**src/rtl/adc_responder_pkg.sv**
```systemverilog
// adc_responder_pkg
//   Shared constants for the ADC stand-in: FSM state encoding, channel count,
//   channel slice width and address width.
package adc_responder_pkg;

  localparam int NUM_CH = 8;   // channels on the flat channel_data bus
  localparam int CH_W   = 8;   // bits per channel code
  localparam int ADDR_W = 3;   // channel address width

  localparam logic [1:0] ST_IDLE    = 2'd0;
  localparam logic [1:0] ST_ARMED   = 2'd1;
  localparam logic [1:0] ST_CONVERT = 2'd2;

endpackage

```
**src/rtl/adc_responder_sync.sv**
```systemverilog
// sync_ff
//   STAGES-deep single-bit synchronizer with asynchronous active-high reset.
//   Ports:
//     clk  - destination clock
//     rst  - asynchronous active-high reset, clears every stage
//     d    - asynchronous input bit
//     q    - synchronized output (last stage)
module sync_ff #(
  parameter int STAGES = 2
) (
  input  logic clk,
  input  logic rst,
  input  logic d,
  output logic q
);

  logic [STAGES-1:0] r_sync;

  always_ff @(posedge clk or posedge rst) begin
    if (rst) r_sync <= '0;
    else     r_sync <= {r_sync[STAGES-2:0], d};
  end

  assign q = r_sync[STAGES-1];

endmodule

```
**src/rtl/adc_responder.sv**
```systemverilog
// adc_responder
//   Synthesizable stand-in for an eight-channel SAR ADC. A synchronized start
//   rise arms the converter and latches the channel address; the start fall
//   samples the selected channel and begins a fixed CONV_CYCLES conversion,
//   after which the code is presented with eoc high.
//   Ports:
//     CLK100MHZ    - system clock (only clock)
//     reset        - asynchronous active-high reset
//     start        - conversion start, asynchronous to CLK100MHZ
//     address      - channel select, stable while start is high
//     channel_data - channel n in bits [8n+7:8n]
//     oe           - output enable for analog_input
//     analog_input - last completed code when oe=1, else 0
//     eoc          - end of conversion, low while converting
//     busy         - high in ARMED or CONVERT
//     conv_count   - completed conversions, wraps modulo 2^16
module adc_responder
  import adc_responder_pkg::*;
#(
  parameter int CONV_CYCLES = 64,
  parameter int SYNC_STAGES = 2
) (
  input  logic                   CLK100MHZ,
  input  logic                   reset,
  input  logic                   start,
  input  logic [ADDR_W-1:0]      address,
  input  logic [NUM_CH*CH_W-1:0] channel_data,
  input  logic                   oe,
  output logic [CH_W-1:0]        analog_input,
  output logic                   eoc,
  output logic                   busy,
  output logic [15:0]            conv_count
);

  localparam logic [15:0] LAST_CNT = 16'(CONV_CYCLES - 1);

  logic              w_start_s;
  logic [ADDR_W-1:0] w_addr_s;
  logic              w_rise;
  logic              w_fall;
  logic [CH_W-1:0]   w_sel;

  logic [1:0]        r_state;
  logic              r_start_d;
  logic [ADDR_W-1:0] r_addr_q;
  logic [CH_W-1:0]   r_hold_q;
  logic [CH_W-1:0]   r_data_q;
  logic [15:0]       r_cnt;
  logic              r_eoc;
  logic              r_busy;
  logic [15:0]       r_conv_count;

  sync_ff #(.STAGES(SYNC_STAGES)) u_start_sync (
    .clk (CLK100MHZ),
    .rst (reset),
    .d   (start),
    .q   (w_start_s)
  );

  // Address bits get the same latency as start, so they line up with the
  // synchronized rise that latches them.
  for (genvar b = 0; b < ADDR_W; b++) begin : g_addr_sync
    sync_ff #(.STAGES(SYNC_STAGES)) u_addr_sync (
      .clk (CLK100MHZ),
      .rst (reset),
      .d   (address[b]),
      .q   (w_addr_s[b])
    );
  end

  assign w_rise = w_start_s & ~r_start_d;
  assign w_fall = ~w_start_s & r_start_d;
  assign w_sel  = channel_data[r_addr_q*CH_W +: CH_W];

  always_ff @(posedge CLK100MHZ or posedge reset) begin
    if (reset) begin
      r_state      <= ST_IDLE;
      r_start_d    <= 1'b0;
      r_addr_q     <= '0;
      r_hold_q     <= '0;
      r_data_q     <= '0;
      r_cnt        <= '0;
      r_eoc        <= 1'b1;
      r_busy       <= 1'b0;
      r_conv_count <= '0;
    end else begin
      r_start_d <= w_start_s;
      case (r_state)
        ST_IDLE: begin
          if (w_rise) begin
            r_addr_q <= w_addr_s;
            r_eoc    <= 1'b0;
            r_busy   <= 1'b1;
            r_state  <= ST_ARMED;
          end
        end
        ST_ARMED: begin
          // No timeout: a start held high keeps us armed indefinitely.
          if (w_fall) begin
            r_hold_q <= w_sel;
            r_cnt    <= '0;
            r_state  <= ST_CONVERT;
          end
        end
        ST_CONVERT: begin
          // A new start rise outranks completion, even on the terminal count.
          if (w_rise) begin
            r_addr_q <= w_addr_s;
            r_state  <= ST_ARMED;
          end else if (r_cnt == LAST_CNT) begin
            r_data_q     <= r_hold_q;
            r_eoc        <= 1'b1;
            r_busy       <= 1'b0;
            r_conv_count <= r_conv_count + 16'd1;
            r_state      <= ST_IDLE;
          end else begin
            r_cnt <= r_cnt + 16'd1;
          end
        end
        default: begin
          r_state <= ST_IDLE;
          r_eoc   <= 1'b1;
          r_busy  <= 1'b0;
        end
      endcase
    end
  end

  assign analog_input = oe ? r_data_q : '0;
  assign eoc          = r_eoc;
  assign busy         = r_busy;
  assign conv_count   = r_conv_count;

endmodule

```
**config.mk**
```make
export PLATFORM = ihp-sg13g2
export DESIGN_NAME = adc_responder
export DESIGN_NICKNAME = d
export VERILOG_FILES = /design/src/rtl/adc_responder_pkg.sv /design/src/rtl/adc_responder_sync.sv /design/src/rtl/adc_responder.sv
export SDC_FILE = /design/constraint.sdc
export NUM_CORES = 1
export LEC_CHECK = 0
export ABC_AREA = 1
export CAP_MARGIN = 10
export CORE_ASPECT_RATIO = 1.5
export CORE_MARGIN = 20
export CORE_UTILIZATION = 65
export DETAILED_ROUTE_END_ITERATION = 12
export DONT_BUFFER_PORTS = 1
export GPL_ROUTABILITY_DRIVEN = 0
export PLACE_DENSITY_LB_ADDON = 0.1
export SLEW_MARGIN = 25
export SYNTH_ARGS = -nofsm -noshare
export SYNTH_HDL_FRONTEND = slang
export SYNTH_SLANG_ARGS = --single-unit
```
**constraint.sdc**
```tcl
create_clock -name CLK100MHZ -period 3.6 [get_ports CLK100MHZ]
set_input_delay 0.54 -clock CLK100MHZ [delete_from_list [all_inputs] [get_ports CLK100MHZ]]
set_output_delay 0.54 -clock CLK100MHZ [all_outputs]
set_load 0.01 [all_outputs]
```
==> results of run 1 <==
==> cells by family after synthesis <==
logic type      after synthesis
flops                        64
xor+xnor                     14
compound gates               77
simple gates                180
buf+inv                      82
==> placed cells by master, fill, tap and decap left out, drive strengths merged <==
cell    Yosys  layout
a21o        2       2
nand2      36      36
nor3        6       6
xnor2       9       9
xor2        5       5
a21oi      36      36
nand4       4       4
inv        67      67
nor2       29      29
o21ai      37      37
a221oi      1       1
buf        15      48
nand3b      2       2
nor2b       8       8
a22oi       1       1
nand2b     35      35
and3        2       2
dfrbpq     64      64
nand3      57      57
and2        1       1
==> routing by layer <==
metal   up-vias  share of wire
Metal1     1470              -
Metal2     1213           0.58
Metal3       64           0.39
Metal4        2          0.027
Metal5        -        0.00060
==> sequential cells by signal (all words and copies together) (netlist names) <==
signal / cells
r_cnt: 16
r_data_q: 8
conv_count: 16
eoc: 1
u_start_sync.r_sync: 2
g_addr_sync.u_addr_sync.r_sync: 6
r_state: 2
busy: 1
r_hold_q: 8
r_start_d: 1
r_addr_q: 3
==> cell type report <==
type,count,area share
repair buffers,31,0.03395
multi-input cells,271,0.3784
flip-flops and latches,64,0.4732
clock buffers,17,0.05915
inverters,67,0.05531
==> power groups by stage <==
| stage | logic [uW] | clock network (uW) | registers [uW] |
|---|---|---|---|
| 6_report | 411 | 516 | 1110 |
| 3_5_place_dp | 406 | 0 | 1120 |
| 3_3_place_gp | 397 | 0 | 1120 |
| 5_1_grt | 469 | 553 | 1120 |
| 2_1_floorplan | 317 | 0 | 1120 |
| 4_1_cts | 411 | 524 | 1110 |
==> metrics by stage <==
step / utilization / setup WS [ps] / total power (uW) / instances / area, sq um
finish: 0.7423 / 2128 / 2041 / 450 / 6626
global route: 0.7423 / 1965 / 2140 / 450 / 6626
CTS: 0.7423 / 2122 / 2049 / 450 / 6626
detailed placement: 0.6984 / 2115 / 1530 / 433 / 6234
global placement: 0.6984 / 2127 / 1518 / 433 / 6234
floorplan: - / 1731 / 1433 / 417 / 6134
==> Yosys cell counts <==
cell type   n  area share
nand4_1     4      0.0071
inv_1      66       0.059
xnor2_1     9       0.021
and2_1      1      0.0015
a21oi_1    36       0.053
and3_1      2      0.0041
buf_1      12       0.014
nand2b_1   35       0.052
nor3_1      3      0.0044
nor2_2      3      0.0053
buf_4       2      0.0047
nand3b_1    2      0.0041
a221oi_1    1      0.0024
nor2_1     26       0.031
xor2_1      5       0.012
dfrbpq_1   64        0.51
buf_2       1      0.0015
nor2b_2     2      0.0041
a22oi_1     1      0.0018
nand3_1    57       0.084
nand2_1    32       0.038
nor3_2      3      0.0080
nand2_2     4      0.0071
a21o_1      2      0.0041
inv_2       1      0.0012
o21ai_1    37       0.055
nor2b_1     6      0.0089
==> worst paths after layout <==
check                                                                 end
setup / recovery                               conv_count[15]$_DFFE_PP0P_
hold / removal             g_addr_sync[1].u_addr_sync.r_sync[1]$_DFF_PP0_
setup reg to reg                               conv_count[15]$_DFFE_PP0P_
hold reg to reg            g_addr_sync[1].u_addr_sync.r_sync[1]$_DFF_PP0_
max in group asynchronous                            r_cnt[9]$_DFFE_PP0P_
min in group asynchronous                      conv_count[12]$_DFFE_PP0P_
==> summary.md, run 1 <==
| Metric | Value |
|---|---|
| Fillers | `434` |
| R2r startpoint | `r_cnt[0]$_DFFE_PP0P_` |
| Wire per inst | `25.92 microns` |
| Area fraction in compound gates after synthesis | `0.1162` |
| Nets@finish | `roughly 520` |
| Status | `complete, but fails checks` |
| Fin Clk Skew | `approximately 3.4 ps` |
| R2r worst-path depth | `11` |
| Metal4 Use GR | `0` |
| Pre-antenna DRT Iters | `4` |
| Wire length of the first global-routing pass | `18010 microns` |
| Hold crit path type | `reg2reg` |
| Post-CTS resize count | `0` |
| Fin crit period | `1472 ps` |
| Leakage | `0.1742 uW` |
| Slew @ Worst Pin | `291.5 ps` |
| Via count | `around 2700` |
| CTS tree | `done` |
| I/O Buffers | `0` |
| Max-fanout violation count | `1` |
| Maxcap violations | `0` |
| Pwr Density | `308.1 nW/um^2` |
| YS warnings | `1` |
| Setup Viol. Count Final | `0` |
| RSZ-0062 raised after global routing | `false` |
| Most used cell, CP | `nand3_1` |
| WHS Path Cells | `0` |
| Xor-xnor portion of the synthesized cell area | `0.03313` |
| Crit share post-route | `0.4088` |
| Die Height | `159.0 microns` |
| Sequential cell area | `roughly 3100 sq um` |
| CP Depth | `11` |
| Slew Limit Fails | `0` |
| Grt ovf | `0` |
| Failing checks | `fanout limit` |
| Pint | `1559 uW` |
| Vias in the first global route | `2685` |
| Well tap count | `0` |
| DRC | `0` |
| GRT Metal3 Usage | `0.1190` |
| Clk root buf | `buf_4` |
| Die extent in x | `119.3 microns` |
| Crit path cell chain | `nand2_2, nor2b_2, nand3_1, nor2b_2, nand2_1, nor2_2, buf_1, nand3_1, nor2_2, nand3_1, xnor2_1` |
| Synthesized flop and latch total | `64` |
| Largest family of logic cells by synthesized area | `simple AND/OR/NAND/NOR gates` |
| Type of the worst setup path | `reg2reg` |
| Core area | `8927 sq um` |
| Die Footprint | `around 19000 sq um` |
| Hold wc startpoint | `g_addr_sync[1].u_addr_sync.r_sync[0]$_DFF_PP0_` |
| Total CTS buffers | `17` |
| Net Count, Synth | `488` |
| Busiest grt layer | `Metal2` |
| Vias/cell | `6.109` |
| Metal2 wire length | `6815 microns` |
| Seq pwr share | `0.546` |
| Setup crit end kind | `flip-flop` |
| Clock sink count | `64` |
| Slowest CP cell | `dfrbpq_1` |
| Cell variety after synth | `27` |
| Mean Syn Cell Area | `approximately 15 sq um` |
| Diode count | `0` |
| Clock transition at path regs | `about 30 ps` |
| Portion of netlist area occupied by mux cells | `0` |
| Multi-input gate area | `roughly 2500 sq um` |
| Syn Inst Count | `around 420` |
| Startpoint types | `flip-flop` |
| CP Launch Point | `r_cnt[0]$_DFFE_PP0P_` |
| Antenna viol nets, final | `0` |
| Switch Pwr | `481.9 uW` |
| Register area share after synthesis | `0.5111` |
| F_max | `0.6795 GHz` |
| Cell Area, Synth | `6134 sq um` |
| Hold Fails Final Rpt | `0` |
| Clk Latency, worst-skew pair | `330 ps` |
| Maximum fanout along the worst path | `8` |
| Clk buf depth | `2` |
| Tot GR Track Use | `0.08691` |
| Register-to-Register Setup Slack | `between 2000 and 2500 ps` |
| Clk network pwr share | `0.253` |
| Post-route setup TNS | `0 ps` |
| Slowest Stage Delay on Critical Path | `approximately 200 ps` |
| # rows | `30` |
| Logic pwr share | `0.202` |
| Initial Util | `0.6872` |
| Ports | `97` |
| Initial antenna violation count | `0` |
| Area delta synth->final | `8.015%` |
| Top cell family by delay on the critical path | `simple AND/OR/NAND/NOR gates` |
| Metal3 wire len | `4528 microns` |
| Max IR drop VDD | `0.003077 V` |
| Post-CTS Hold Buffers | `0` |
| Simple-gate share of the synthesized area | `0.2594` |
| Critical path buffer and inverter count | `1` |
| Largest net degree at the start of global routing | `17` |
| Slew HR | `0.8837` |
| 1st-iter DRT viols | `~230` |
| Switching share of power | `0.2361` |
| Crit path arrival time | `1680 ps` |
| CTS H-tree depth | `4` |
| Final hold slack | `around 190 ps` |
| Wire length on Metal4 | `314 microns` |
| Critical Path RT | `~3800 ps` |
| Share of cells above drive strength 1 | `0.06667` |
| Final wirelength | `~12000 microns` |
| Post-CTS Setup Bufs | `0` |
| Final HPWL DP | `~9600 microns` |
| GR Util Metal2 | `0.2429` |
(Power assumes the default switching activity.)
==> run 2, diff against run 1 <==
Settings changed: CORE_UTILIZATION 65 to 62.
Clock period 3.6 ns to 1.4 ns, I/O delays scaled along.
==> run 2 against run 1 <==
  * Highest routed layer is now Metal4
  * Maximum frequency rose by 7.5%
  * Via count increased by 1.9%
  * Combinational power rose to 2.7 times the previous value
  * Critical path type unchanged
  * Routed wire length is 2.2% lower
  * Non-clock buffer count grew 23
  * Cell count is 5.1% higher
  * Critical path depth down 1
  * Register-to-register slack worse by 2100 ps
  * The run still ends with fanout limit unresolved
==> summary.md, run 2 (synthesized netlist as in run 1, its figures left out) <==
| Metric | Value |
|---|---|
| Pint | `4054 uW (+160%)` |
| Inst Count DP | `448 (+3.5%)` |
| Final HPWL DP | `9298 microns (-2.7%)` |
| Die extent in x | `121.2 microns (+1.6%)` |
| Slew HR | `0.8928 (+0.009088)` |
| Share of cells above drive strength 1 | `0.09091 (+0.02424)` |
| Hold crit path type | `in2async` |
| Clk Latency, worst-skew pair | `330 ps (about the same)` |
| Core area | `9449 sq um (+5.9%)` |
| Pwr Density | `772.5 nW/um^2 (+150%)` |
| Vias in the first global route | `2679 (-0.22%)` |
| Type of the worst setup path | `reg2reg` |
| Via count | `2801 (+1.9%)` |
| 1st-iter DRT viols | `146 (-37%)` |
| Switching share of power | `0.2346 (-0.001413)` |
| Wire length of the first global-routing pass | `17410 microns (-3.4%)` |
| Most frequent cells in the layout | `65 x inv_1, 63 x dfrbpq_1, 57 x nand3_1` |
| Finished Layout Cells | `473 (+5.1%)` |
| Total CTS buffers | `17 (unchanged)` |
| Commonest non-fill, non-tap cell in the layout | `inv_1` |
| Well tap count | `0 (unchanged)` |
| Final wirelength | `11400 microns (-2.2%)` |
| Max IR drop VDD | `0.006797 V (+120%)` |
| Crit path arrival time | `1570 ps (-110 ps)` |
| Slew @ Worst Pin | `268.7 ps (-22.79 ps)` |
| Switch Pwr | `1243 uW (+160%)` |
| CTS H-tree depth | `4 (unchanged)` |
| Die Footprint | `19620 sq um (+3.4%)` |
| Setup ws final | `30.39 ps (-2098 ps)` |
| Antenna viol nets, final | `0 (unchanged)` |
| Metal3 wire len | `4387 microns (-3.1%)` |
| Startpoint types | `flip-flop` |
| Hold Fails Final Rpt | `0 (unchanged)` |
| Wire per inst | `24.11 microns (-7.0%)` |
| Crit share post-route | `0.9783 (+0.5695)` |
| Max-fanout violation count | `1 (unchanged)` |
| Logic pwr share | `0.209 (+0.007)` |
| Setup crit end kind | `flip-flop` |
| Die Height | `161.8 microns (+1.8%)` |
| RSZ-0062 raised after global routing | `true` |
| Seq pwr share | `0.541 (-0.005)` |
| Fin crit period | `1370 ps (-102.1 ps)` |
| Fin Clk Skew | `4.568 ps (+1.136 ps)` |
| Fillers | `462 (+6.5%)` |
| Wire length on Metal4 | `319 microns (+1.6%)` |
| Area delta synth->final | `11.77%` |
| Grt ovf | `0 (unchanged)` |
| Metal2 wire length | `6696 microns (-1.7%)` |
| Maxcap violations | `0 (unchanged)` |
| Dpl ws | `14.72 ps (-2101 ps)` |
| Largest net degree at the start of global routing | `17 (unchanged)` |
| Slew Limit Fails | `0 (unchanged)` |
| DRC | `0 (unchanged)` |
| Clk buf depth | `2 (unchanged)` |
| Critical Path RT | `1600 ps (-2210 ps)` |
| Initial Util | `0.6492 (-0.03800)` |
| Clk network pwr share | `0.250 (-0.003)` |
| Initial antenna violation count | `0 (unchanged)` |
| Ports | `97 (unchanged)` |
| I/O Buffers | `0 (unchanged)` |
| Vias/cell | `5.922 (-3.1%)` |
| Maximum fanout along the worst path | `6 (-2)` |
| Leakage | `0.1966 uW (+13%)` |
| F_max | `0.7301 GHz (+7.5%)` |
| Nets@finish | `546 (+4.4%)` |
| Failing checks | `fanout limit` |
| Pre-antenna DRT Iters | `4 (unchanged)` |
| Clk root buf | `buf_4` |
| # rows | `31 (+3.3%)` |
| CTS tree | `done` |
| Clock transition at path regs | `30 ps (about the same)` |
| Tot GR Track Use | `0.08131 (-0.005601)` |
| Diode count | `0 (unchanged)` |
| Status | `complete, but fails checks` |
| Clock sink count | `64 (unchanged)` |
| Setup Viol. Count Final | `0 (unchanged)` |
| Post-route setup TNS | `0 ps (unchanged)` |
[run 2: worst paths after layout]
path | startpoint | end | slack [ps] | cells past startpoint
setup / recovery | r_cnt[1]$_DFFE_PP0P_ | conv_count[15]$_DFFE_PP0P_ | 30 | 10
hold / removal | reset | r_state[1]$_DFFE_PP0P_ | 80 | 1
hold reg to reg | g_addr_sync[0].u_addr_sync.r_sync[0]$_DFF_PP0_ | g_addr_sync[0].u_addr_sync.r_sync[1]$_DFF_PP0_ | 190 | 0
setup reg to reg | r_cnt[1]$_DFFE_PP0P_ | conv_count[15]$_DFFE_PP0P_ | 30 | 10
min in group CLK100MHZ | channel_data[57] | r_hold_q[1]$_DFFE_PP0P_ | 160 | 4
max in group asynchronous | reset | r_addr_q[2]$_DFFE_PP0P_ | 900 | 3
[run 2: cell type report]
type	instances	area, sq um	share of cell area
Clock buffer	17	391.9	0.05716
Timing Repair Buffer	54	444.5	0.06483
Inverter	67	368.3	0.05372
Sequential cell	64	3137	0.4575
Multi-Input combinational cell	271	2515	0.3668
[run 2: critical path, cell delays in order (launching register included)]
cell,delay (ps)
dfrbpq_1,190
nand2_2,80
nor2b_2,80
nand3_1,120
nor2b_2,100
nand2_2,70
nor2_2,140
nand3_1,130
nor2_2,120
nand3_1,110
xnor2_1,120
[run 2: power groups by stage]
stage,Clock [uW],Combinational [uW],Sequential (uW)
6_report,1330,1110,2860
5_1_grt,1430,1250,2880
4_1_cts,1340,1100,2860
3_5_place_dp,0,1080,2890
3_3_place_gp,0,1060,2880
2_1_floorplan,0,814,2870
[run 2: stage by stage]
| step | utilization | hold slack (ps) | power, uW | cell area (sq um) |
|---|---|---|---|---|
| global placement | 0.6722 | 186.3 | 3941 | 6352 |
| detailed placement | 0.6722 | 186.5 | 3968 | 6352 |
| finish | 0.7256 | 75.08 | 5297 | 6857 |
| global route | 0.7256 | 62.82 | 5562 | 6857 |
| floorplan | - | 183.6 | 3681 | 6136 |
| CTS | 0.7206 | 74.52 | 5304 | 6809 |
[run 2: metal layers]
layer   track usage  part of all wire  up-vias
Metal5            0                 0        -
Metal3       0.1080              0.38       59
Metal2       0.2306              0.59     1221
Metal1            -                 -     1521
Metal4            0             0.028        0
[run 2: timing repair]
action                     in CTS  in global routing
setup endpoints to repair       0                 27
hold buffers                    4                  0
gates resized for setup         0                  8
setup buffers                   0                  4
hold endpoints to repair        4                  0
==> run 3, diff against run 2 <==
Settings changed: CORE_ASPECT_RATIO 1.5 to 0.7.
==> run 3 against run 2 <==
  * The run still ends with fanout limit unresolved
  * Sequential share of layout area shrank 0.19 points
  * Utilization grew 0.60 points
  * Non-clock buffer count grew 3
  * Final area grew 0.42%
  * Critical path type unchanged
  * Die area shrank 0.19%
  * First-iteration DRC count shrank 11%
  * Via count grew 0.46%
  * Worst hold slack lost 48 ps
==> summary.md, run 3 (synthesized netlist as in run 1, its figures left out) <==
| Metric | Value |
|---|---|
| Status | `complete, but fails checks` |
| Failing checks | `fanout limit` |
| Wire length of the first global-routing pass | `18060 microns (+3.7%)` |
| Area delta synth->final | `12.24%` |
| Most frequent cells in the layout | `65 x inv_1, 63 x dfrbpq_1, 57 x nand3_1` |
| Vias in the first global route | `2781 (+3.8%)` |
| Crit share post-route | `0.9634 (-0.01486)` |
| Type of the worst setup path | `reg2reg` |
| Clock transition at path regs | `30 ps (about the same)` |
| Leakage | `0.1980 uW (+0.70%)` |
| R2r startpoint | `r_cnt[1]$_DFFE_PP0P_` |
| Pwr Density | `773.8 nW/um^2 (+0.17%)` |
| Fin Clk Skew | `7.354 ps (+2.786 ps)` |
| Slew HR | `0.8998 (+0.006952)` |
| Ports | `97 (unchanged)` |
| Critical Path RT | `1620 ps (+20 ps)` |
| Final wirelength | `11520 microns (+1.0%)` |
| DRC | `0 (unchanged)` |
| Final HPWL DP | `9225 microns (-0.79%)` |
| 1st-iter DRT viols | `130 (-11%)` |
| Startpoint types | `flip-flop` |
| Maximum fanout along the worst path | `6 (unchanged)` |
| Setup Viol. Count Final | `0 (unchanged)` |
| Antenna viol nets, final | `0 (unchanged)` |
| Die Footprint | `19580 sq um (-0.19%)` |
| Clk buf depth | `2 (unchanged)` |
| Tot GR Track Use | `0.08027 (-0.001036)` |
| R2r worst-path depth | `10 (unchanged)` |
| CTS H-tree depth | `4 (unchanged)` |
| Fin crit period | `1349 ps (-20.80 ps)` |
| Most used cell, CP | `nand3_1` |
| Inst Count DP | `448 (unchanged)` |
| Die Height | `123.2 microns (-24%)` |
| Wire per inst | `24.20 microns (+0.39%)` |
| Crit path arrival time | `1560 ps (about the same)` |
| Pre-antenna DRT Iters | `4 (unchanged)` |
| Total CTS buffers | `17 (unchanged)` |
| CTS tree | `done` |
| RSZ-0062 raised after global routing | `true` |
| # rows | `21 (-32%)` |
| Diode count | `0 (unchanged)` |
| I/O Buffers | `0 (unchanged)` |
| Slew @ Worst Pin | `251.3 ps (-17.43 ps)` |
| Core area | `9411 sq um (-0.40%)` |
| Initial antenna violation count | `0 (unchanged)` |
| Die extent in x | `158.9 microns (+31%)` |
| Initial Util | `0.6518 (+0.002628)` |
| Commonest non-fill, non-tap cell in the layout | `inv_1` |
| Clk root buf | `buf_4` |
| Hold crit path type | `in2async` |
| Critical path buffer and inverter count | `0 (unchanged)` |
| Via count | `2814 (+0.46%)` |
| F_max | `0.7414 GHz (+1.5%)` |
| Vias/cell | `5.912 (-0.17%)` |
| Grt ovf | `0 (unchanged)` |
| Hold Fails Final Rpt | `0 (unchanged)` |
| Largest net degree at the start of global routing | `17 (unchanged)` |
| Share of cells above drive strength 1 | `0.09244 (+0.001528)` |
| Post-route setup TNS | `0 ps (unchanged)` |
| Clk Latency, worst-skew pair | `330 ps (about the same)` |
| Crit path cell chain | `nand2_2, nor2b_2, nand3_1, nor2b_2, nand2_2, nor2_2, nand3_1, nor2_2, nand3_1, xnor2_1` |
| Max IR drop VDD | `0.01405 V (+110%)` |
| Top cell family by delay on the critical path | `simple AND/OR/NAND/NOR gates` |
| Setup crit end kind | `flip-flop` |
| CP Launch Point | `r_cnt[1]$_DFFE_PP0P_` |
| Finished Layout Cells | `476 (+0.63%)` |
| Slowest Stage Delay on Critical Path | `200 ps (about the same)` |
| Clock sink count | `64 (unchanged)` |
| Nets@finish | `549 (+0.55%)` |
| Maxcap violations | `0 (unchanged)` |
| Register-to-Register Setup Slack | `50 ps (+20 ps)` |
| Slew Limit Fails | `0 (unchanged)` |
| Max-fanout violation count | `1 (unchanged)` |
| Capturing point of the worst reg2reg path | `conv_count[15]$_DFFE_PP0P_` |
| Well tap count | `0 (unchanged)` |
| Slowest CP cell | `dfrbpq_1` |
run 3: worst register-to-register path, stage delays in order (launching register included):
cell and delay (ps):
dfrbpq_1 200, nand2_2 80, nor2b_2 70, nand3_1 130
nor2b_2 110, nand2_2 70, nor2_2 140, nand3_1 120
nor2_2 100, nand3_1 110, xnor2_1 110
run 3: worst max-delay path by stage:
stage,endpoint,slack (ps),cells after the start
final,conv_count[15]$_DFFE_PP0P_,50,10
after global routing,conv_count[15]$_DFFE_PP0P_,-30,10
after detailed placement,r_data_q[0]$_DFFE_PP0P_,4,10
after floorplan,r_cnt[13]$_DFFE_PP0P_,220,9
after CTS,conv_count[15]$_DFFE_PP0P_,10,10
after global placement,r_data_q[3]$_DFFE_PP0P_,130,10
run 3: report_power, final:
| part | internal (uW) | switching [uW] |
|---|---|---|
| clock | 859 | 479 |
| sequential | 2800 | 64.8 |
| combinational | 398 | 726 |
| total | 4060 | 1270 |
run 3: per-layer routing:
metal / up-vias / routed length [microns] / global-route usage
Metal4: 0 / 333 / 0
Metal1: 1515 / - / -
Metal2: 1235 / 6275 / 0.2029
Metal3: 64 / 4911 / 0.1275
Metal5: - / 0 / 0
run 3: layout make-up:
type	instances	area [sq um]
clock buffers	17	391.9
fillers	438	2526
inverters	67	368.3
multi-input cells	271	2515
flip-flops and latches	64	3137
repair buffers	57	473.6
run 3: timing repair:
action	in CTS	in global routing
hold buffers	4	0
gates resized for setup	2	4
setup endpoints to repair	5	34
pin swaps	0	5
setup buffers	0	7
hold endpoints to repair	4	0
run 3: stage by stage:
| step | power [uW] | hold slack (ps) | utilization | setup slack (ps) | cell area (sq um) |
|---|---|---|---|---|---|
| 6_report | 5328 | 26.81 | 0.7316 | 51.19 | 6886 |
| 5_1_grt | 5580 | 15.11 | 0.7316 | -32.21 | 6886 |
| 4_1_cts | 5341 | 22.44 | 0.7243 | 11.43 | 6817 |
| 3_5_place_dp | 3992 | 188.8 | 0.6753 | 4.057 | 6356 |
| 3_3_place_gp | 3962 | 185.2 | 0.6753 | 128.3 | 6356 |
| 2_1_floorplan | 3681 | 183.6 | - | 222.2 | 6136 |
